===== src/rtl/writeback_stage.sv =====
// Writeback stage: 2-entry result FIFO that drains register/vector/CC/PC writes to decode.
// Optional macro WB_BYPASS_EN lets a result skip the empty FIFO for zero queue latency.
module writeback_stage #(
  parameter int PC_WIDTH      = 16,
  parameter int OPCODE_WIDTH  = 8,
  parameter int REG_WIDTH     = 16,
  parameter int VREG_WIDTH    = 64,
  parameter int VREG_ID_WIDTH = 6
) (
  input  logic                     I_CLOCK,
  input  logic                     I_RESET_N,
  input  logic                     I_LOCK,
  output logic                     O_LOCK,
  input  logic                     I_MW_Valid,
  input  logic [PC_WIDTH-1:0]      I_PC,
  input  logic [OPCODE_WIDTH-1:0]  I_Opcode,
  input  logic [3:0]               I_DestRegIdx,
  input  logic [VREG_ID_WIDTH-1:0] I_DestVRegIdx,
  input  logic                     I_RegWrite,
  input  logic                     I_VRegWrite,
  input  logic                     I_CCWrite,
  input  logic [REG_WIDTH-1:0]     I_Data,
  input  logic [VREG_WIDTH-1:0]    I_VecData,
  input  logic                     I_BrTaken,
  input  logic [PC_WIDTH-1:0]      I_BrTarget,
  input  logic                     I_GPUStallSignal,
  output logic                     O_WBFull,
  output logic                     O_RegWEn,
  output logic [3:0]               O_WriteBackRegIdx,
  output logic [REG_WIDTH-1:0]     O_WriteBackData,
  output logic                     O_VRegWEn,
  output logic [VREG_ID_WIDTH-1:0] O_WriteBackVRegIdx,
  output logic [VREG_WIDTH-1:0]    O_VecDestValue,
  output logic                     O_CCWEn,
  output logic [2:0]               O_CCValue,
  output logic                     O_WriteBackPCEn,
  output logic [PC_WIDTH-1:0]      O_WriteBackPC,
  output logic [3:0]               O_PendDestRegIdx,
  output logic                     O_PendDestWrite,
  output logic [VREG_ID_WIDTH-1:0] O_PendDestVRegIdx,
  output logic                     O_PendDestVWrite,
  output logic                     O_PendCCWEn
);

  typedef struct packed {
    logic [3:0]               dreg;
    logic [VREG_ID_WIDTH-1:0] dvreg;
    logic                     regw;
    logic                     vregw;
    logic                     ccw;
    logic                     brtaken;
    logic [REG_WIDTH-1:0]     data;
    logic [VREG_WIDTH-1:0]    vdata;
    logic [PC_WIDTH-1:0]      brtarget;
  } wb_entry_t;

  wb_entry_t  fifo [2];
  wb_entry_t  in_entry;
  wb_entry_t  head;
  wb_entry_t  older;
  wb_entry_t  younger;
  wb_entry_t  src;
  logic       rd_ptr;
  logic       wr_ptr;
  logic [1:0] count;
  logic       deq;
  logic       enq;
  logic       byp;
  logic       load;
  logic       unused_inputs;

  // PC and opcode travel with the result but are not needed at writeback.
  assign unused_inputs = ^{I_PC, I_Opcode};

  function automatic logic [2:0] cc_of(input logic [REG_WIDTH-1:0] d);
    if (d == '0)               return 3'b010;
    else if (d[REG_WIDTH-1])   return 3'b100;
    else                       return 3'b001;
  endfunction

  always_comb begin
    in_entry          = '0;
    in_entry.dreg     = I_DestRegIdx;
    in_entry.dvreg    = I_DestVRegIdx;
    in_entry.regw     = I_RegWrite;
    in_entry.vregw    = I_VRegWrite;
    in_entry.ccw      = I_CCWrite;
    in_entry.brtaken  = I_BrTaken;
    in_entry.data     = I_Data;
    in_entry.vdata    = I_VecData;
    in_entry.brtarget = I_BrTarget;
  end

`ifdef WB_BYPASS_EN
  assign byp = I_LOCK & I_MW_Valid & (count == 2'd0) & ~I_GPUStallSignal;
`else
  assign byp = 1'b0;
`endif

  assign head    = fifo[rd_ptr];
  assign older   = fifo[rd_ptr];
  assign younger = fifo[~wr_ptr];
  assign deq     = I_LOCK & (count != 2'd0) & ~I_GPUStallSignal;
  // A full FIFO still accepts when the head leaves on the same edge.
  assign enq     = I_LOCK & I_MW_Valid & ~byp & ((count != 2'd2) | deq);
  assign load    = deq | byp;
  assign src     = byp ? in_entry : head;
  assign O_WBFull = (count == 2'd2);

  always_ff @(posedge I_CLOCK) begin
    if (!I_RESET_N) begin
      count  <= '0;
      rd_ptr <= 1'b0;
      wr_ptr <= 1'b0;
    end else begin
      if (enq) wr_ptr <= ~wr_ptr;
      if (deq) rd_ptr <= ~rd_ptr;
      case ({enq, deq})
        2'b10:   count <= count + 2'd1;
        2'b01:   count <= count - 2'd1;
        default: count <= count;
      endcase
    end
  end

  always_ff @(posedge I_CLOCK) begin
    if (I_RESET_N && enq) fifo[wr_ptr] <= in_entry;
  end

  always_ff @(posedge I_CLOCK) begin
    if (!I_RESET_N) begin
      O_LOCK             <= 1'b0;
      O_RegWEn           <= 1'b0;
      O_VRegWEn          <= 1'b0;
      O_CCWEn            <= 1'b0;
      O_WriteBackPCEn    <= 1'b0;
      O_WriteBackRegIdx  <= '0;
      O_WriteBackData    <= '0;
      O_WriteBackVRegIdx <= '0;
      O_VecDestValue     <= '0;
      O_CCValue          <= '0;
      O_WriteBackPC      <= '0;
    end else begin
      O_LOCK          <= I_LOCK;
      O_RegWEn        <= load & src.regw;
      O_VRegWEn       <= load & src.vregw;
      O_CCWEn         <= load & src.ccw;
      O_WriteBackPCEn <= load & src.brtaken;
      if (load) begin
        O_WriteBackRegIdx  <= src.dreg;
        O_WriteBackData    <= src.data;
        O_WriteBackVRegIdx <= src.dvreg;
        O_VecDestValue     <= src.vdata;
        O_CCValue          <= cc_of(src.data);
        O_WriteBackPC      <= src.brtarget;
      end
    end
  end

  // Oldest first so the youngest scalar/vector writer's index wins.
  always_comb begin
    O_PendDestWrite   = O_RegWEn;
    O_PendDestRegIdx  = O_RegWEn ? O_WriteBackRegIdx : 4'd0;
    O_PendDestVWrite  = O_VRegWEn;
    O_PendDestVRegIdx = O_VRegWEn ? O_WriteBackVRegIdx : '0;
    O_PendCCWEn       = O_CCWEn;
    if (count != 2'd0) begin
      if (older.regw) begin
        O_PendDestWrite  = 1'b1;
        O_PendDestRegIdx = older.dreg;
      end
      if (older.vregw) begin
        O_PendDestVWrite  = 1'b1;
        O_PendDestVRegIdx = older.dvreg;
      end
      if (younger.regw) begin
        O_PendDestWrite  = 1'b1;
        O_PendDestRegIdx = younger.dreg;
      end
      if (younger.vregw) begin
        O_PendDestVWrite  = 1'b1;
        O_PendDestVRegIdx = younger.dvreg;
      end
      O_PendCCWEn = O_PendCCWEn | older.ccw | younger.ccw;
    end
  end

endmodule

===== config.mk =====
export PLATFORM = asap7
export DESIGN_NAME = writeback_stage
export DESIGN_NICKNAME = d
export VERILOG_FILES = /design/src/rtl/writeback_stage.sv
export SDC_FILE = /design/constraint.sdc
export NUM_CORES = 1
export LEC_CHECK = 0
export ABC_AREA = 1
export BUFFER_PORTS_ARGS = -buffer_cell BUFx3_ASAP7_75t_R
export CAP_MARGIN = 25
export CORE_MARGIN = 1
export CORE_UTILIZATION = 45
export CORNER = BC
export CTS_CLUSTER_DIAMETER = 25
export CTS_CLUSTER_SIZE = 28
export DETAILED_ROUTE_END_ITERATION = 7
export PLACE_DENSITY = 0.69
export RECOVER_POWER = 100
export REMOVE_ABC_BUFFERS = 1
export SETUP_SLACK_MARGIN = 5.0
export SLEW_MARGIN = 0
export SYNTH_ARGS = -nofsm -noshare
export SYNTH_HDL_FRONTEND = slang
export SYNTH_SLANG_ARGS = --single-unit

===== constraint.sdc =====
# times in ps, capacitances in fF
create_clock -name I_CLOCK -period 178 [get_ports I_CLOCK]
set_input_delay 8.9 -clock I_CLOCK [delete_from_list [all_inputs] [get_ports I_CLOCK]]
set_output_delay 8.9 -clock I_CLOCK [all_outputs]
set_load 1 [all_outputs]

===== asap7_excerpts/config.mk =====
# Some lines of asap7/config.mk
# The design's config.mk overrides what is set with ?=.
export DONT_USE_CELLS          = *x1p*_ASAP7* *xp*_ASAP7*
export DONT_USE_CELLS          += SDF* ICG*
export IO_PLACER_H             ?= M4
export IO_PLACER_V             ?= M5
export MIN_ROUTING_LAYER       ?= M2
export MIN_CLK_ROUTING_LAYER   ?= M4
export MAX_ROUTING_LAYER       ?= M7

===== asap7_excerpts/tech.lef =====
# Some lines of asap7/lef/asap7_tech_1x_201209.lef
LAYER M2
  TYPE ROUTING ;
  DIRECTION HORIZONTAL ;
  WIDTH 0.018 ;
  PITCH 0.045 0.036 ;
END M2
LAYER M3
  TYPE ROUTING ;
  DIRECTION VERTICAL ;
  PITCH 0.036 ;
  WIDTH 0.018 ;
END M3
LAYER M4
  TYPE ROUTING ;
  DIRECTION HORIZONTAL ;
  PITCH 0.048 ;
  WIDTH 0.024 ;
END M4
LAYER M5
  TYPE ROUTING ;
  DIRECTION VERTICAL ;
  PITCH 0.048 ;
  WIDTH 0.024 ;
END M5
LAYER M6
  TYPE ROUTING ;
  DIRECTION HORIZONTAL ;
  PITCH 0.064 ;
  WIDTH 0.032 ;
END M6
LAYER M7
  TYPE ROUTING ;
  DIRECTION VERTICAL ;
  PITCH 0.064 ;
  WIDTH 0.032 ;
  TYPE ROUTING ;
  DIRECTION VERTICAL ;
END M7
# Some lines of asap7/lef/asap7sc7p5t_28_R_1x_220121a.lef
SITE asap7sc7p5t
  CLASS CORE ;
  SIZE 0.054 BY 0.270 ;
END asap7sc7p5t

===== asap7_excerpts/setRC.tcl =====
# Some lines of asap7/setRC.tcl
# kohm/um and fF/um, for estimates until the routed wires are extracted.
set_layer_rc -layer M2 -resistance 4.62311E-02 -capacitance 1.84542E-01
set_layer_rc -layer M3 -resistance 3.63251E-02 -capacitance 1.53955E-01
set_layer_rc -layer M4 -resistance 2.03083E-02 -capacitance 1.89434E-01
set_layer_rc -layer M5 -resistance 1.93005E-02 -capacitance 1.71593E-01
set_layer_rc -layer M6 -resistance 1.18619E-02 -capacitance 1.76146E-01
set_layer_rc -layer M7 -resistance 1.25311E-02 -capacitance 1.47030E-01
set_wire_rc -signal -resistance 3.23151E-02 -capacitance 1.73323E-01
set_wire_rc -clock -resistance 5.13971E-02 -capacitance 1.44549E-01

===== asap7_excerpts/cells.lib =====
/* Excerpt of the cell library that the flow read, with its values unchanged. It holds, for a
   selection of cell families, the type with the most total area after synthesis (run 1). It also
   covers part of the worst setup path after layout (run 1). Some of that path's arcs have their
   delay table, in full. All files have the units and conditions of the first. Other cells,
   attributes and tables are omitted. */
/* asap7/lib/NLDM/asap7sc7p5t_AO_RVT_FF_nldm_211120.lib.gz */
library (asap7sc7p5t_AO_RVT_FF_nldm_211120) {
  delay_model : table_lookup;
  capacitive_load_unit (1,ff);
  leakage_power_unit : "1pW";
  time_unit : "1ps";
  voltage_unit : "1V";
  nom_temperature : 0;
  nom_voltage : 0.77;
  operating_conditions (PVT_0P77V_0C) {
    process : 1;
    temperature : 0;
    voltage : 0.77;
  }
  lu_table_template (delay_template_7x7_x1) {
    variable_1 : input_net_transition;
    variable_2 : total_output_net_capacitance;
  }
  cell (AO21x1_ASAP7_75t_R) {
    area : 0.08748;
    leakage_power () {
      value : 82.0151;
    }
    pin (Y) {
      direction : output;
      function : "(A1 * A2) + (B)";
      timing () {
        related_pin : "A2";
        timing_sense : positive_unate;
        timing_type : combinational;
        cell_fall (delay_template_7x7_x1) {
          index_1 ("5, 10, 20, 40, 80, 160, 320");
          index_2 ("0.72, 1.44, 2.88, 5.76, 11.52, 23.04, 46.08");
          values ( \
            "13.5205, 15.6911, 19.4653, 26.3651, 39.7711, 66.3741, 119.53", \
            "14.8948, 17.0571, 20.8193, 27.7271, 41.1169, 67.7302, 120.902", \
            "17.4909, 19.6835, 23.4778, 30.3877, 43.7983, 70.4115, 123.585", \
            "21.1703, 23.4258, 27.2584, 34.3194, 47.8001, 74.4034, 127.569", \
            "26.5069, 28.8672, 32.8303, 39.9146, 53.4545, 80.2446, 133.423", \
            "34.1768, 36.7735, 40.9373, 48.097, 61.5962, 88.3598, 141.811", \
            "45.7735, 48.6897, 53.2838, 60.7222, 74.4077, 100.927, 154.238" \
          );
        }
      }
    }
    pin (A1) {
      direction : input;
      capacitance : 0.620008;
      rise_capacitance : 0.620008;
      fall_capacitance : 0.611597;
    }
    pin (A2) {
      direction : input;
      capacitance : 0.634173;
      rise_capacitance : 0.634173;
      fall_capacitance : 0.634001;
    }
    pin (B) {
      direction : input;
      capacitance : 0.634463;
      rise_capacitance : 0.626818;
      fall_capacitance : 0.634463;
    }
  }
}
/* asap7/lib/NLDM/asap7sc7p5t_INVBUF_RVT_FF_nldm_220122.lib.gz */
library (asap7sc7p5t_INVBUF_RVT_FF_nldm_211120) {
  lu_table_template (delay_template_7x7_x1) {
    variable_1 : input_net_transition;
    variable_2 : total_output_net_capacitance;
  }
  cell (BUFx6f_ASAP7_75t_R) {
    area : 0.1458;
    pin (Y) {
      direction : output;
      function : "A";
      timing () {
        related_pin : "A";
        timing_sense : positive_unate;
        timing_type : combinational;
        cell_rise (delay_template_7x7_x1) {
          index_1 ("5, 10, 20, 40, 80, 160, 320");
          index_2 ("2.88, 5.76, 11.52, 23.04, 46.08, 92.16, 184.32");
          values ( \
            "11.1796, 12.8783, 15.8158, 21.211, 31.6714, 52.4367, 93.878", \
            "12.7552, 14.4453, 17.3573, 22.7503, 33.1754, 54.0266, 95.4381", \
            "15.2904, 17.0001, 19.9247, 25.3504, 35.7968, 56.5456, 97.9057", \
            "18.7636, 20.5212, 23.5191, 28.9429, 39.4394, 60.216, 101.649", \
            "23.2679, 25.1298, 28.2278, 33.6601, 44.03, 64.9119, 106.453", \
            "28.7549, 30.8306, 34.1025, 39.6278, 50.11, 70.8639, 112.367", \
            "34.8474, 37.2272, 40.9109, 46.8083, 57.3144, 77.7961, 119.399" \
          );
        }
      }
    }
    pin (A) {
      direction : input;
      capacitance : 1.33316;
      rise_capacitance : 1.33316;
      fall_capacitance : 1.32962;
    }
  }
  cell (INVx1_ASAP7_75t_R) {
    area : 0.04374;
    leakage_power () {
      value : 32.6162;
    }
    pin (Y) {
      direction : output;
      function : "!A";
    }
    pin (A) {
      direction : input;
      capacitance : 0.683716;
      rise_capacitance : 0.683678;
      fall_capacitance : 0.683716;
    }
  }
}
/* asap7/lib/NLDM/asap7sc7p5t_OA_RVT_FF_nldm_211120.lib.gz */
library (asap7sc7p5t_OA_RVT_FF_nldm_211120) {
  cell (OA21x2_ASAP7_75t_R) {
    area : 0.10206;
    leakage_power () {
      value : 118.393;
    }
    pin (Y) {
      direction : output;
      function : "(A1 * B) + (A2 * B)";
    }
    pin (A1) {
      direction : input;
      capacitance : 0.618357;
      rise_capacitance : 0.61012;
      fall_capacitance : 0.618357;
    }
    pin (A2) {
      direction : input;
      capacitance : 0.64849;
      rise_capacitance : 0.64849;
      fall_capacitance : 0.648421;
    }
    pin (B) {
      direction : input;
      capacitance : 0.636321;
      rise_capacitance : 0.636321;
      fall_capacitance : 0.629252;
    }
  }
}
/* asap7/lib/NLDM/asap7sc7p5t_SIMPLE_RVT_FF_nldm_211120.lib.gz */
library (asap7sc7p5t_SIMPLE_RVT_FF_nldm_250407) {
  lu_table_template (delay_template_7x7) {
    variable_1 : input_net_transition;
    variable_2 : total_output_net_capacitance;
  }
  cell (NAND2x1_ASAP7_75t_R) {
    area : 0.08748;
    cell_leakage_power : 73.0228;
    leakage_power () {
      value : 73.0228;
    }
    pin (Y) {
      direction : output;
      function : "(!A) + (!B)";
    }
    pin (A) {
      direction : input;
      capacitance : 1.07898;
      rise_capacitance : 1.07898;
      fall_capacitance : 1.04531;
    }
    pin (B) {
      direction : input;
      capacitance : 1.08055;
      rise_capacitance : 1.07894;
      fall_capacitance : 1.08055;
    }
  }
  cell (NOR2x1_ASAP7_75t_R) {
    area : 0.08748;
    pin (Y) {
      direction : output;
      function : "(!A * !B)";
      timing () {
        related_pin : "B";
        timing_sense : negative_unate;
        timing_type : combinational;
        cell_fall (delay_template_7x7) {
          index_1 ("5, 10, 20, 40, 80, 160, 320");
          index_2 ("0.72, 1.44, 2.88, 5.76, 11.52, 23.04, 46.08");
          values ( \
            "5.76459, 7.58798, 11.061, 17.8188, 31.1867, 57.8425, 111.108", \
            "7.09374, 9.07232, 12.5792, 19.3799, 32.7821, 59.4597, 112.744", \
            "8.81029, 11.4265, 15.6103, 22.5113, 35.9617, 62.696, 115.993", \
            "11.1162, 14.5169, 20.0074, 28.5541, 42.3803, 69.1332, 122.453", \
            "14.1667, 18.6409, 25.8586, 37.1815, 54.4579, 82.1005, 135.469", \
            "18.2503, 24.149, 33.5791, 48.4299, 71.3225, 106.142, 161.47", \
            "23.5388, 31.4111, 43.8414, 63.4648, 93.5587, 139.744, 209.659" \
          );
        }
      }
    }
    pin (A) {
      direction : input;
      capacitance : 1.08944;
      rise_capacitance : 1.05275;
      fall_capacitance : 1.08944;
    }
    pin (B) {
      direction : input;
      capacitance : 1.10419;
      rise_capacitance : 1.10419;
      fall_capacitance : 1.10223;
    }
  }
}
/* asap7/lib/NLDM/asap7sc7p5t_SEQ_RVT_FF_nldm_220123.lib */
library (asap7sc7p5t_SEQ_RVT_FF_nldm_220123) {
  cell (DFFHQNx1_ASAP7_75t_R) {
    area : 0.2916;
    leakage_power () {
      value : 150.698;
    }
    pin (QN) {
      direction : output;
      function : "IQN";
    }
    pin (CLK) {
      direction : input;
      capacitance : 0.52201;
      rise_capacitance : 0.517449;
      fall_capacitance : 0.52201;
    }
    pin (D) {
      direction : input;
      capacitance : 0.62135;
      rise_capacitance : 0.62135;
      fall_capacitance : 0.619256;
    }
    ff (IQN,IQNN) {
      clocked_on : "CLK";
      next_state : "!D";
    }
  }
}

# ---- Word-level counts from Yosys, hierarchy flattened
# Memory sizes are Yosys's and may differ from the RTL's. A register that Yosys moved wholly into a read port is not among the register bits.
# Cells that the tools add are included.
dict set report totals {
  ramBits 220
  memories 1
  in_bits 139
  word_cells 61
  output_inout_bits 128
  register_bits 118
}
dict set report op_classes {
  n_eq_ne 4
  bitwise_logic 14
  n_mux 22
  n_addsub 2
  reduce_logical 4
}
# name words width read_ports rd_ports_with_merged_regs write_ports line_no
set mem_list {}
lappend mem_list {fifo 2 110 2 1 1 57} ;# wb_entry_t fifo [2];
# cell n
set op_table {}
lappend op_table {{2-to-1 mux 6 bit} 4}
lappend op_table {{logical NOT 16 bit} 1}
lappend op_table {{2-to-1 mux 4 bit} 4}
lappend op_table {{2-to-1 mux 1 bit} 11}
lappend op_table {{AND 1 bit} 8}
lappend op_table {{2-to-1 mux 3 bit} 2}
lappend op_table {{equality test 2 bit, second input constant} 2}
lappend op_table {{one-hot mux 2 bit (2 select lines)} 1}
lappend op_table {{nonzero test 2 bit} 2}
lappend op_table {{NOT 1 bit} 3}
lappend op_table {{OR 1 bit} 3}
lappend op_table {{adder 2 x 1 -> 2 bit, second input constant} 1}
lappend op_table {{equality test 2 x 1 -> 1 bit, second input constant} 1}
lappend op_table {{inequality test 2 bit, second input constant} 1}
lappend op_table {{subtractor 2 x 1 -> 2 bit, second input constant} 1}
lappend op_table {{logical AND 1 bit} 1}

# ---- Longest topological paths before layout
# Gate-level depths: netlist (run 1).
dict set report depth {
  ltp_word 8
  depth_mapped 9
}

# ---- Worst setup path before layout (run 1)
# Ideal clock, no wire load.
dict set report synth_path {
  kind {flip-flop to flip-flop}
  startpoint {register count[0]}
  endpoint {memory fifo[1][100] (netlist name)}
  period_less_slack_ps 200.7
  path_slack_ps -22.7
  t_arrival_ps 185.6
  path_buffers 2
  required_time_ps 162.9
  path_stages_with_launch 9
  path_cell_list {DFFHQNx1 > NAND2x1 > OAI21x1 > INVx2 > NAND2x2 > BUFx3 > BUFx3 > NAND2x1 > OA21x2}
}
dict set report synth_between {
  elab_chain_len 8
  word_cells_on_any_way 9
  classes_between {1 x eq/ne; 2 x mux; 4 x bitwise; 2 x reduce/logical}
}
# item line_no
set synth_rtl {}
lappend synth_rtl {{from (decl)} 65} ;# logic [1:0] count;
lappend synth_rtl {{from (signal assigned)} 119} ;# 2'b10: count <= count + 2'd1;
lappend synth_rtl {{from (signal assigned)} 120} ;# 2'b01: count <= count - 2'd1;
lappend synth_rtl {{from (signal assigned)} 121} ;# default: count <= count;
lappend synth_rtl {{nonzero test 2 bit} 103} ;# assign deq = I_LOCK & (count != 2'd0) & ~I_GPUStallSignal;
lappend synth_rtl {{AND 1 bit (2 in a row)} 103}
lappend synth_rtl {{OR 1 bit *} 105} ;# assign enq = I_LOCK & I_MW_Valid & ~byp & ((count != 2'd2) | deq);
lappend synth_rtl {{AND 1 bit *} 105}
lappend synth_rtl {{logical AND 1 bit *} 127} ;# if (I_RESET_N && enq) fifo[wr_ptr] <= in_entry;
lappend synth_rtl {{2-to-1 mux 1 bit *} 127}
lappend synth_rtl {{2-to-1 mux 1 bit (not written as such) *} 127}
lappend synth_rtl {{to (decl)} 57}
# Every way passes the cells marked *; elsewhere a longest branch is shown, timed or not.

# ---- Use of the excerpt's cells after synthesis (run 1)
# lib_cell n total_area_um2
set synth_cell_usage {}
lappend synth_cell_usage {DFFHQNx1 338 98.561}
lappend synth_cell_usage {OA21x2 307 31.332}
lappend synth_cell_usage {NAND2x1 293 25.632}
lappend synth_cell_usage {AO21x1 149 13.035}
lappend synth_cell_usage {INVx1 212 9.273}
lappend synth_cell_usage {NOR2x1 50 4.374}
lappend synth_cell_usage {{types not in the excerpt (17)} 315 32.236}
lappend synth_cell_usage {{all cells} 1664 214.443}

# ---- Cell delays on the worst setup path of the routed design (run 1)
# With extracted wires. A load is pins plus wire; the timer also models wire resistance, so a delay can differ from the table's value at that load.
dict set report layout_launch {
  kind {flip-flop to output port}
  launch_clk_at_ps 66.3
}
# lib_cell pins edge_in_out wire_delay_in_ps in_slew_ps load_cap_fF cell_delay_ps t_out_ps
set layout_arcs {}
lappend layout_arcs {DFFHQNx3 {CLK -> QN} {rise -> rise} 0.0 20.8 2.10 49.8 116.2}
lappend layout_arcs {BUFx6f {A -> Y} {rise -> rise} 0.1 18.0 8.23 17.1 133.4}
lappend layout_arcs {BUFx4f {A -> Y} {rise -> rise} 0.5 12.9 13.14 19.8 153.7}
lappend layout_arcs {NOR2x1 {B -> Y} {rise -> fall} 4.6 28.3 0.96 10.7 169.0}
lappend layout_arcs {AO21x1 {B -> Y} {fall -> fall} 0.1 14.4 1.85 20.1 189.2}
lappend layout_arcs {AO21x1 {A2 -> Y} {fall -> fall} 0.3 13.2 1.32 17.5 207.0}
lappend layout_arcs {NOR2x1 {B -> Y} {fall -> rise} 0.2 10.1 1.35 9.2 216.3}
lappend layout_arcs {NOR2x1 {A -> Y} {rise -> fall} 0.1 12.1 0.77 9.1 225.5}
lappend layout_arcs {BUFx3 {A -> Y} {fall -> fall} 0.1 9.3 1.26 13.3 238.9}
dict set report layout_capture {
  t_arrival_ps 239.0
  required_time_ps 169.1
  path_slack_ps -69.9
}

==> flow_summary_export.csv, run 1 <==
group,metric,value,unit
place,hpwl,3070,um
grt,grt_pass1_vias,16400,
grt,use_m3,0.234,
floorplanning,core,470,um2
grt,busiest_layer,"M2",
worst_setup_path,worst_setup_path_end_kind,"output port",
detailed_routing,drt-total-wl,5320,um
detailed_routing,wl_m4,436,um
grt,use_m4,0.0212,
timing,fmax,4030,MHz
clock_tree,cts.sinks,338,
final_layout,layout-drive-gt1-share,0.607,
worst_setup_path,critical_path_class,"reg -> out",
pwr,switching_share,0.295,
worst_setup_path,r2r_start,"count[0]$_SDFFE_PN0P_",
floorplanning,ios,267,
timing,finalHoldViolations,0,
floorplanning,die_area,568,um2
grt,grt_pass1_wl,8100,um
worst_setup_path,r2r_cells,10,
detailed_routing,ant_nets,0,
pwr,p_int,6.68,mW
detailed_routing,firstDrtPassIters,4,
grt,grt_max_degree,40,
detailed_routing,vias_per_cell,6.41,
place,gp_congestion,0.547,
worst_setup_path,cp.depth,8,
clock_tree,clkTransAtPathRegs,26,ps
worst_setup_path,start_kind,"flop",
synthesis,synth.distinct_cells,23,
pwr,ir_worst_vdd,14.7,mV
worst_setup_path,crit_buf_inv,3,
synthesis,synth.area.top_cells,"DFFHQNx1 46%, OA21x2 15%, NAND2x1 12%",
detailed_routing,remaining_drc_errors,0,
timing,slew_violations,0,
synthesis,synth-seq-cells,338,
timing,worst_pin_slew,112,ps
clock_tree,ctsRootBufferMaster,"BUFx8",
synthesis,synth_top_area_share,0.460,
timing,rsz0062_at_grt,"true",
worst_hold_path,holdPathStages,6,
worst_hold_path,worst_hold_path.endpoint,"fifo[1][51]$_DFFE_PP_",
detailed_routing,m3_length,2710,um
floorplanning,fp.dieW,23.8,um
detailed_routing,wl_m2,2030,um
clock_tree,cts_made_buffers,16,
status,violations,"negative setup slack",
synthesis,avgSynthCellArea,0.129,um2
final_layout,nets,2622,
status,status,"finished, violations left",
place,port_buffers,242,
timing,final.period_utilization,1.39,
clock_tree,cts-htree-levels,1,
timing,fin_skew,7.99,ps
synthesis,yosys_warnings,1,
timing,fin_crit,248,ps
worst_hold_path,min-delay-start,"I_VecData[35]",
worst_setup_path,path_delay_family,"buffers and inverters",
worst_setup_path,r2r_end,"fifo[1][66]$_DFFE_PP_",
synthesis,synth_area_leader_cell,"DFFHQNx1",
run,maxCapViolations,0,
synthesis,synth_seq_area_share,0.460,
worst_setup_path,max_stage_delay,50,ps
synthesis,synth_comb_area_leader,"compound AO/OA/AOI/OAI gates",
pwr,power_frac_seq,0.470,
grt,grtUsagem2,0.247,
clock_tree,clock_latency,69,ps
timing,relSlewSlack,0.650,
synthesis,syn_area,214,um2
grt,grt_usage,0.108,
synthesis,synth_xor_area_frac,0.00224,
floorplanning,rows,80,
grt,grt_overflow,0,
synthesis,synth-compound-area-share,0.279,
worst_setup_path,crit_fanout,11,
pwr,p_leak,235,nW
synthesis,syn_inst,1664,
pwr,power_frac_comb,0.336,
worst_setup_path,critPathMostFrequentCell,"NOR2x1",
final_layout,n_fill_cell,2127,
worst_setup_path,cp_cell_sequence,"BUFx6f, BUFx4f, NOR2x1, AO21x1, AO21x1, NOR2x1, NOR2x1, BUFx3",
clock_tree,cts_tree,"built",
final_layout,fin_util,0.668,
worst_setup_path,r2r_setup_slack,-34,ps
detailed_routing,drt_iter0_drc,212,
worst_setup_path,worstPathRequired,169,ps
worst_setup_path,critical-path-slowest-cell,"DFFHQNx3",
worst_hold_path,min_path_type,"in -> reg",
final_layout,area_delta_synth_final,46.5,%
detailed_routing,wl_per_cell,2.01,um
timing,timing.final.ws_setup,-69.9,ps
clock_tree,cts_buffer_depth,3,
detailed_routing,vias,17000,
synthesis,yosys.area_share.simple,0.166,
synthesis,synthAdderAreaFrac,0,
floorplanning,start_util,0.456,
timing,finalSetupViolCount,335,
final_layout,antenna-diode-count,0,
pwr,power.density,30200,nW/um2
pwr,power.share.clock,0.194,
worst_setup_path,arrival,239,ps
pwr,p_sw,2.80,mW
timing,fin_tns_setup,-6807,ps
floorplanning,die_h,23.8,um
registers in the layout (all words and copies together) (netlist names), named ones only:
name and cells:
rd_ptr 1, O_WriteBackPC 16, O_CCWEn 1, O_WriteBackPCEn 1
O_WriteBackVRegIdx 6, O_LOCK 1, O_VRegWEn 1, O_WriteBackData 16
O_WriteBackRegIdx 4, O_RegWEn 1, O_CCValue 2, fifo 220
count 2, O_VecDestValue 64, wr_ptr 1
per-layer routing:
metal / vias to the layer above / part of all wire
M6: 0 / 0
M2: 9069 / 0.38
M5: 0 / 0.029
M1: 6925 / -
M4: 157 / 0.082
M7: - / 0
M3: 827 / 0.51
power groups by stage:
stage	Combinational, mW	Sequential [mW]	Clock, mW
after detailed placement	2.53	4.39	0
after floorplan	2.18	4.39	0
after CTS	3.05	4.42	1.85
final	3.19	4.46	1.83
after global placement	2.51	4.39	0
after global routing	3.32	4.49	1.91
what timing repair did:
item                       CTS  global route
setup endpoints to repair  327           347
hold buffers               432            33
resized for setup          318           161
cloned                      48            12
hold endpoints to repair   238            42
setup buffers               37            25
pin swaps                   39            32
worst max-delay path by stage:
stage	slack, ps	start	endpoint
2_1_floorplan	-671	flop	O_CCValue[1]$_SDFFE_PN0P_
3_3_place_gp	-18	count[1]$_SDFFE_PN0P_	fifo[0][36]$_DFFE_PP_
3_5_place_dp	-19	count[1]$_SDFFE_PN0P_	fifo[0][2]$_DFFE_PP_
4_1_cts	-67	wr_ptr$_SDFFE_PN0P_	O_PendDestVRegIdx[4]
5_1_grt	-77	flop	O_PendDestVRegIdx[5]
6_report	-70	flop	O_PendDestVRegIdx[2]
synthesized netlist by cell type (all sizes together):
library cell  count
AND2              9
AND3             18
AO21            149
AOI21           100
AOI22             4
BUF             117
DFFHQN          338
INV             214
NAND2           294
NOR2             51
OA21            307
OA211             3
OAI21            20
OAI22             4
OR2              32
OR3               1
XNOR2             1
XOR2              2
per-stage QoR:
step | cells | hold WS (ps) | setup slack (ps) | total power [mW] | cell area, um2
floorplan | 1547 | 7.65 | -671 | 6.58 | 204
global placement | 2049 | 26.0 | -18.1 | 6.90 | 241
detailed placement | 2049 | 26.3 | -19.5 | 6.92 | 241
CTS | 2589 | -32.4 | -67.5 | 9.31 | 303
global route | 2648 | 1.11 | -77.3 | 9.71 | 314
finish | 2648 | 1.58 | -69.9 | 9.48 | 314
tightest hold or removal path, delay by kind of cell:
kind,cells,cell delay (ps)
AO/OA/AOI/OAI,1,16
buffers and inverters,5,59
cells by family after synthesis:
logic type	count (synthesis)
compound gates	587
xor+xnor	3
buf+inv	331
flops	338
simple gates	405
layout by cell type (no fill, tap or decap), types with 41 or more instances in the layout:
cell type    n
NOR2x1      41
BUFx6f      61
OA21x2     307
DFFHQNx1   337
BUFx2      591
AOI21x1    100
BUFx12f     67
BUFx3      186
INVx1      208
AO21x1     148
NAND2x1     98
NAND2x2    196
cell type report:
cell class,count,area [um2],area share
multi-input cells,998,108,0.344
flip-flops and latches,338,98.6,0.314
repair buffers,914,87.1,0.277
inverters,214,9.55,0.0304
clock buffers,22,5.38,0.0171
well taps,160,4.67,0.0148
clock inverters,1,0.554,0.00176
repair inverters,1,0.146,0.000464
Power figures use the tool's default switching activity.
==> run 2, diff against run 1 <==
Settings changed: ABC_AREA 1 to not set, CORE_UTILIZATION 45 to 35, PLACE_DENSITY 0.69 to 0.56.
==> flow_summary_export.csv, run 2 <==
group,metric,value,unit
clock_tree,ctsRootBufferMaster,"BUFx8",
synthesis,synth-seq-cells,338,
floorplanning,ios,267,
synthesis,synth_seq_area_share,0.473,
detailed_routing,firstDrtPassIters,4,
synthesis,synth_top_area_share,0.473,
place,port_buffers,242,
worst_setup_path,max_stage_delay,50,ps
worst_hold_path,worst_hold_path.endpoint,"fifo[1][106]$_DFFE_PP_",
final_layout,finalInstanceArea,297,um2
place,place_area,233,um2
synthesis,avgSynthCellArea,0.144,um2
timing,finalSetupViolCount,349,
worst_setup_path,start_kind,"flop",
final_layout,area_delta_synth_final,42.5,%
grt,grt_pass1_wl,7660,um
worst_setup_path,critical-path-slowest-cell,"DFFHQNx2",
grt,grt_overflow,0,
pwr,ir_worst_vdd,9.29,mV
grt,grt_usage,0.0835,
synthesis,synth.area.top_cells,"DFFHQNx1 47%, NOR2x1 9.3%, AO21x2 8.8%",
synthesis,synth_most_common_cell,"DFFHQNx1",
final_layout,final_cell_mix,"618 x BUFx2, 337 x DFFHQNx1, 180 x AO21x2",
worst_setup_path,r2r_start,"count[1]$_SDFFE_PN0P_",
detailed_routing,vias_per_cell,6.66,
floorplanning,die_area,697,um2
clock_tree,cts.sinks,338,
timing,slew_violations,0,
floorplanning,start_util,0.352,
run,maxCapViolations,0,
worst_setup_path,critical_path_class,"reg -> out",
timing,timing.final.ws_setup,-69.7,ps
timing,finalHoldViolations,0,
grt,grt_pass1_vias,14800,
clock_tree,clkTransAtPathRegs,20,ps
synthesis,syn_inst,1442,
detailed_routing,wl_per_cell,2.26,um
final_layout,largest_register_ffs,220,
worst_hold_path,min-delay-start,"I_DestRegIdx[0]",
timing,rsz0062_at_grt,"true",
synthesis,synth_commonest_cells,"338 x DFFHQNx1, 222 x NOR2x1, 180 x AO21x2",
status,status,"finished, violations left",
synthesis,yosys_warnings,1,
detailed_routing,remaining_drc_errors,0,
clock_tree,cts_buffer_depth,3,
worst_setup_path,cp_cell_sequence,"INVx2, BUFx6f, AO21x1, AOI221x1, OR3x1, OAI21x1, BUFx3",
detailed_routing,drt-total-wl,5520,um
detailed_routing,wl_m2,2260,um
final_layout,regMostFlops,"fifo",
worst_setup_path,r2r_cells,11,
detailed_routing,wl_m4,363,um
timing,fin_skew,8.36,ps
worst_hold_path,min_path_type,"in -> reg",
final_layout,nets,2406,
pwr,p_leak,203,nW
synthesis,async_reset_ff_frac,0,
synthesis,synth.distinct_cells,27,
clock_tree,cts_tree,"built",
pwr,power.density,28700,nW/um2
final_layout,fin_util,0.501,
detailed_routing,drt_iter0_drc,348,
clock_tree,clock_latency,71,ps
worst_setup_path,crit_buf_inv,3,
synthesis,synth_ff_type,"DFFHQNx1",
final_layout,antenna-diode-count,0,
detailed_routing,ant_nets,0,
pwr,report.power.total,8.51,mW
timing,relSlewSlack,0.681,
worst_hold_path,holdPathStages,6,
worst_setup_path,worst_setup_path_end_kind,"output port",
final_layout,final_common_cell,"BUFx2",
synthesis,syn_area,208,um2
floorplanning,fp.dieW,26.4,um
floorplanning,die_h,26.4,um
floorplanning,core,592,um2
detailed_routing,top_layer,"M5",
final_layout,layout-drive-gt1-share,0.634,
grt,grt_max_degree,44,
place,hpwl,3190,um
worst_setup_path,worstPathRequired,169,ps
clock_tree,cts-htree-levels,1,
worst_setup_path,arrival,239,ps
detailed_routing,m3_length,2730,um
worst_setup_path,r2r_setup_slack,-42,ps
detailed_routing,vias,16300,
timing,final.period_utilization,1.39,
place,dp_slack,-10.0,ps
timing,fmax,4040,MHz
clock_tree,cts_made_buffers,16,
worst_setup_path,path_delay_family,"compound AO/OA/AOI/OAI gates",
status,violations,"negative setup slack",
place,gp_congestion,0.561,
timing,fin_crit,248,ps
worst_setup_path,crit_fanout,6,
worst_setup_path,r2r_end,"O_WriteBackData[5]$_SDFFE_PN0P_",
final_layout,reg.largest.list,"fifo: 220 flops, O_VecDestValue: 64 flops",
synthesis,synth_area_leader_cell,"DFFHQNx1",
floorplanning,rows,90,
timing,worst_pin_slew,102,ps
run 2: changes by cell type in the layout (fill, tap and decap cells not counted), moves of 87 or more:
cell / change
INVx1: -87
OA21x2: -301
AOI21x1: -94
AO21x1: -87
NOR2x1: +114
OA211x2: +109
NAND2x2: -194
AOI211x1: +98
AO21x2: +179
run 2: what timing repair did:
item / in CTS / in global routing
resized for setup: 61 / 205
pin swaps: 23 / 98
cloned: 10 / 34
setup endpoints to repair: 317 / 349
setup buffers: 9 / 36
hold endpoints to repair: 243 / 87
hold buffers: 378 / 121
run 2: worst max-delay path by stage:
stage	depth (start not counted)	endpoint	slack [ps]
after floorplan	5	fifo[0][100]$_DFFE_PP_	-526
after global placement	5	O_VecDestValue[28]$_SDFFE_PN0P_	-9
after detailed placement	5	O_WriteBackPC[11]$_SDFFE_PN0P_	-10
after CTS	7	O_PendDestVRegIdx[2]	-73
after global routing	6	O_PendDestVRegIdx[0]	-81
final	7	O_PendDestVRegIdx[0]	-70
run 2: kinds of logic (layout without fill, tap and decap cells):
kind of cell	Yosys count	after routing	share of synthesized area
buf+inv	238	1060	0.0867
flops	338	338	0.473
simple gates	384	388	0.162
xor+xnor	4	4	0.00308
compound gates	478	478	0.275
run 2: power by group:
| group | internal (mW) | total (mW) | leakage, nW | switching (mW) |
|---|---|---|---|---|
| registers | 3.88 | 4.37 | 53.1 | 0.492 |
| logic | 1.50 | 2.31 | 144 | 0.811 |
| clock network | 0.823 | 1.82 | 5.40 | 1.00 |
| total | 6.21 | 8.51 | 203 | 2.30 |
run 2: worst reg2reg max path, delay by kind of cell (launching register included):
family                 cells  stage delay, ps
flip-flops                 1              41
AND/OR/NAND/NOR            3              41
buffers and inverters      7             107
AO/OA/AOI/OAI              1              25
run 2: cell type report:
type	instances	area, um2
clock buffer	18	5.09
clock inverter	1	0.554
fill	2842	295
inverter	124	5.51
multi-input combinational	870	96.9
sequential	338	98.6
tap	180	5.25
timing repair buffer	917	84.8
run 2: layer usage:
metal / vias up / track usage
M2: 8908 / 0.199
M6: 0 / 0
M5: 0 / 0.0170
M7: - / 0
M4: 161 / 0.0181
M3: 760 / 0.171
M1: 6484 / -
run 2: per-stage QoR:
| step | hold WS (ps) | TNS (ps) | cells |
|---|---|---|---|
| after floorplan | 9.13 | -155674 | 1328 |
| after global placement | 24.6 | -1013 | 1845 |
| after detailed placement | 24.6 | -1198 | 1845 |
| after CTS | -44.5 | -4439 | 2261 |
| after global routing | -0.311 | -9822 | 2448 |
| final | 3.16 | -8174 | 2448 |
==> run 3, diff against run 2 <==
Settings changed: CORE_MARGIN 1 to 2.5.
==> flow_summary_export.csv, run 3 (synthesis results as in run 2) <==
group,metric,value,unit
status,status,"finished, violations left",
status,violations,"negative setup slack",
grt,grt_pass1_vias,14700,
run,maxCapViolations,0,
final_layout,finalInstanceArea,306,um2
grt,grt_overflow,0,
floorplanning,core,585,um2
detailed_routing,wl_m4,520,um
floorplanning,start_util,0.356,
pwr,power_frac_seq,0.511,
detailed_routing,vias,16300,
floorplanning,ios,267,
worst_setup_path,crit_fanout,6,
clock_tree,cts.sinks,338,
detailed_routing,wl_m2,2410,um
grt,grt_pass1_wl,8220,um
final_layout,antenna-diode-count,0,
timing,finalHoldViolations,0,
pwr,p_sw,2.38,mW
floorplanning,rows,89,
timing,finalSetupViolCount,349,
detailed_routing,top_layer,"M6",
timing,worst_pin_slew,92.8,ps
grt,grt_max_degree,47,
clock_tree,cts_buffer_depth,3,
detailed_routing,wl_per_cell,2.43,um
timing,fin_tns_setup,-10248,ps
worst_setup_path,arrival,237,ps
timing,fin_skew,10.8,ps
worst_setup_path,worstPathRequired,169,ps
timing,fmax,4060,MHz
worst_hold_path,min_path_type,"in -> reg",
detailed_routing,remaining_drc_errors,0,
timing,fin_worst_hold_slack,2.42,ps
final_layout,layoutNonFillerInstCount,2480,
clock_tree,clkTransAtPathRegs,28,ps
detailed_routing,ant_nets,0,
detailed_routing,vias_per_cell,6.57,
floorplanning,fp.dieW,29.4,um
final_layout,final_common_cell,"BUFx2",
pwr,power.share.clock,0.209,
worst_setup_path,cp_cell_sequence,"BUFx3, AND2x4, BUFx6f, AOI221x1, BUFx6f, OR3x1, OAI21x1, BUFx3",
pwr,p_int,6.31,mW
place,gp_congestion,0.542,
pwr,power.density,28400,nW/um2
timing,rsz0062_at_grt,"true",
worst_setup_path,max_stage_delay,43,ps
floorplanning,die_h,29.4,um
place,post-place-cells,1847,
worst_setup_path,critical_path_class,"reg -> out",
pwr,power_frac_comb,0.280,
detailed_routing,firstDrtPassIters,4,
timing,timing.final.ws_setup,-68.2,ps
timing,fin_crit,246,ps
final_layout,reg.largest.list,"fifo: 220 flops, O_VecDestValue: 64 flops",
final_layout,layout-drive-gt1-share,0.670,
timing,relSlewSlack,0.710,
pwr,switching_share,0.274,
detailed_routing,drt-total-wl,6030,um
pwr,ir_worst_vdd,8.87,mV
place,port_buffers,242,
worst_setup_path,worst_setup_path_end_kind,"output port",
pwr,p_leak,216,nW
clock_tree,clock_latency,71,ps
detailed_routing,drt_iter0_drc,272,
timing,slew_violations,0,
grt,grt_usage,0.0742,
clock_tree,cts-htree-levels,1,
final_layout,area_delta_synth_final,47.1,%
worst_setup_path,critical-path-slowest-cell,"DFFHQNx1",
place,hpwl,3590,um
pwr,report.power.total,8.69,mW
final_layout,n_fill_cell,2771,
place,place_area,233,um2
clock_tree,cts_tree,"built",
final_layout,final_cell_mix,"619 x BUFx2, 337 x DFFHQNx1, 181 x AO21x2",
clock_tree,ctsRootBufferMaster,"BUFx8",
final_layout,largest_register_ffs,220,
timing,final.period_utilization,1.38,
clock_tree,cts_made_buffers,16,
final_layout,regMostFlops,"fifo",
detailed_routing,m3_length,2860,um
final_layout,nets,2440,
floorplanning,die_area,864,um2
worst_setup_path,start_kind,"flop",
==> run 3: path summary, 6_finish.rpt <==
kind / startpoint / to / slack (ps) / cells past startpoint
max: count[0]$_SDFFE_PN0P_ / O_PendDestVRegIdx[2] / -68 / 8
max reg2reg: count[0]$_SDFFE_PN0P_ / fifo[0][69]$_DFFE_PP_ / -39 / 10
min reg2reg: O_WriteBackPC[10]$_SDFFE_PN0P_ / O_WriteBackPC[10]$_SDFFE_PN0P_ / 40 / 1
min: I_CCWrite / fifo[1][97]$_DFFE_PP_ / 2 / 6
==> run 3: critical path, delay by kind of cell (launching register included) <==
kind	cells	cell delay (ps)
buffers and inverters	4	63
AND/OR/NAND/NOR	2	39
flip-flops	1	43
AO/OA/AOI/OAI	2	17
==> run 3: layer usage <==
layer / up-vias / GRT usage
M7: - / 0
M6: 0 / 0
M5: 4 / 0.0181
M4: 170 / 0.0253
M3: 723 / 0.149
M2: 8855 / 0.168
M1: 6552 / -
==> run 3: cell type report <==
type                            instances  area, um2  share of cell area
Clock buffer                           18       5.09              0.0166
Clock inverter                          1      0.554             0.00181
Inverter                              124       5.55              0.0181
Multi-Input combinational cell        870        101               0.330
Sequential cell                       338       98.6               0.322
Tap cell                              178       5.19              0.0169
Timing Repair Buffer                  951       90.4               0.295
==> run 3: power by group through the flow <==
stage	Combinational [mW]	Clock (mW)	Sequential [mW]
after floorplan	1.59	0	4.39
after global placement	1.87	0	4.42
after detailed placement	1.88	0	4.42
after CTS	2.19	1.84	4.34
after global routing	2.53	1.91	4.48
final	2.43	1.81	4.44
==> run 3: metrics by stage <==
step                       util  setup slack [ps]
after floorplan               -              -526
after global placement    0.399             -10.9
after detailed placement  0.399             -12.6
after CTS                 0.477             -70.3
after global routing      0.524             -78.5
final                     0.524             -68.2
==> run 3: timing repair <==
action,CTS,global route
setup buffers,32,33
pin swaps,19,28
gates cloned,23,33
gates resized for setup,116,280
hold buffers,386,117
setup endpoints to repair,339,349
hold endpoints to repair,250,108
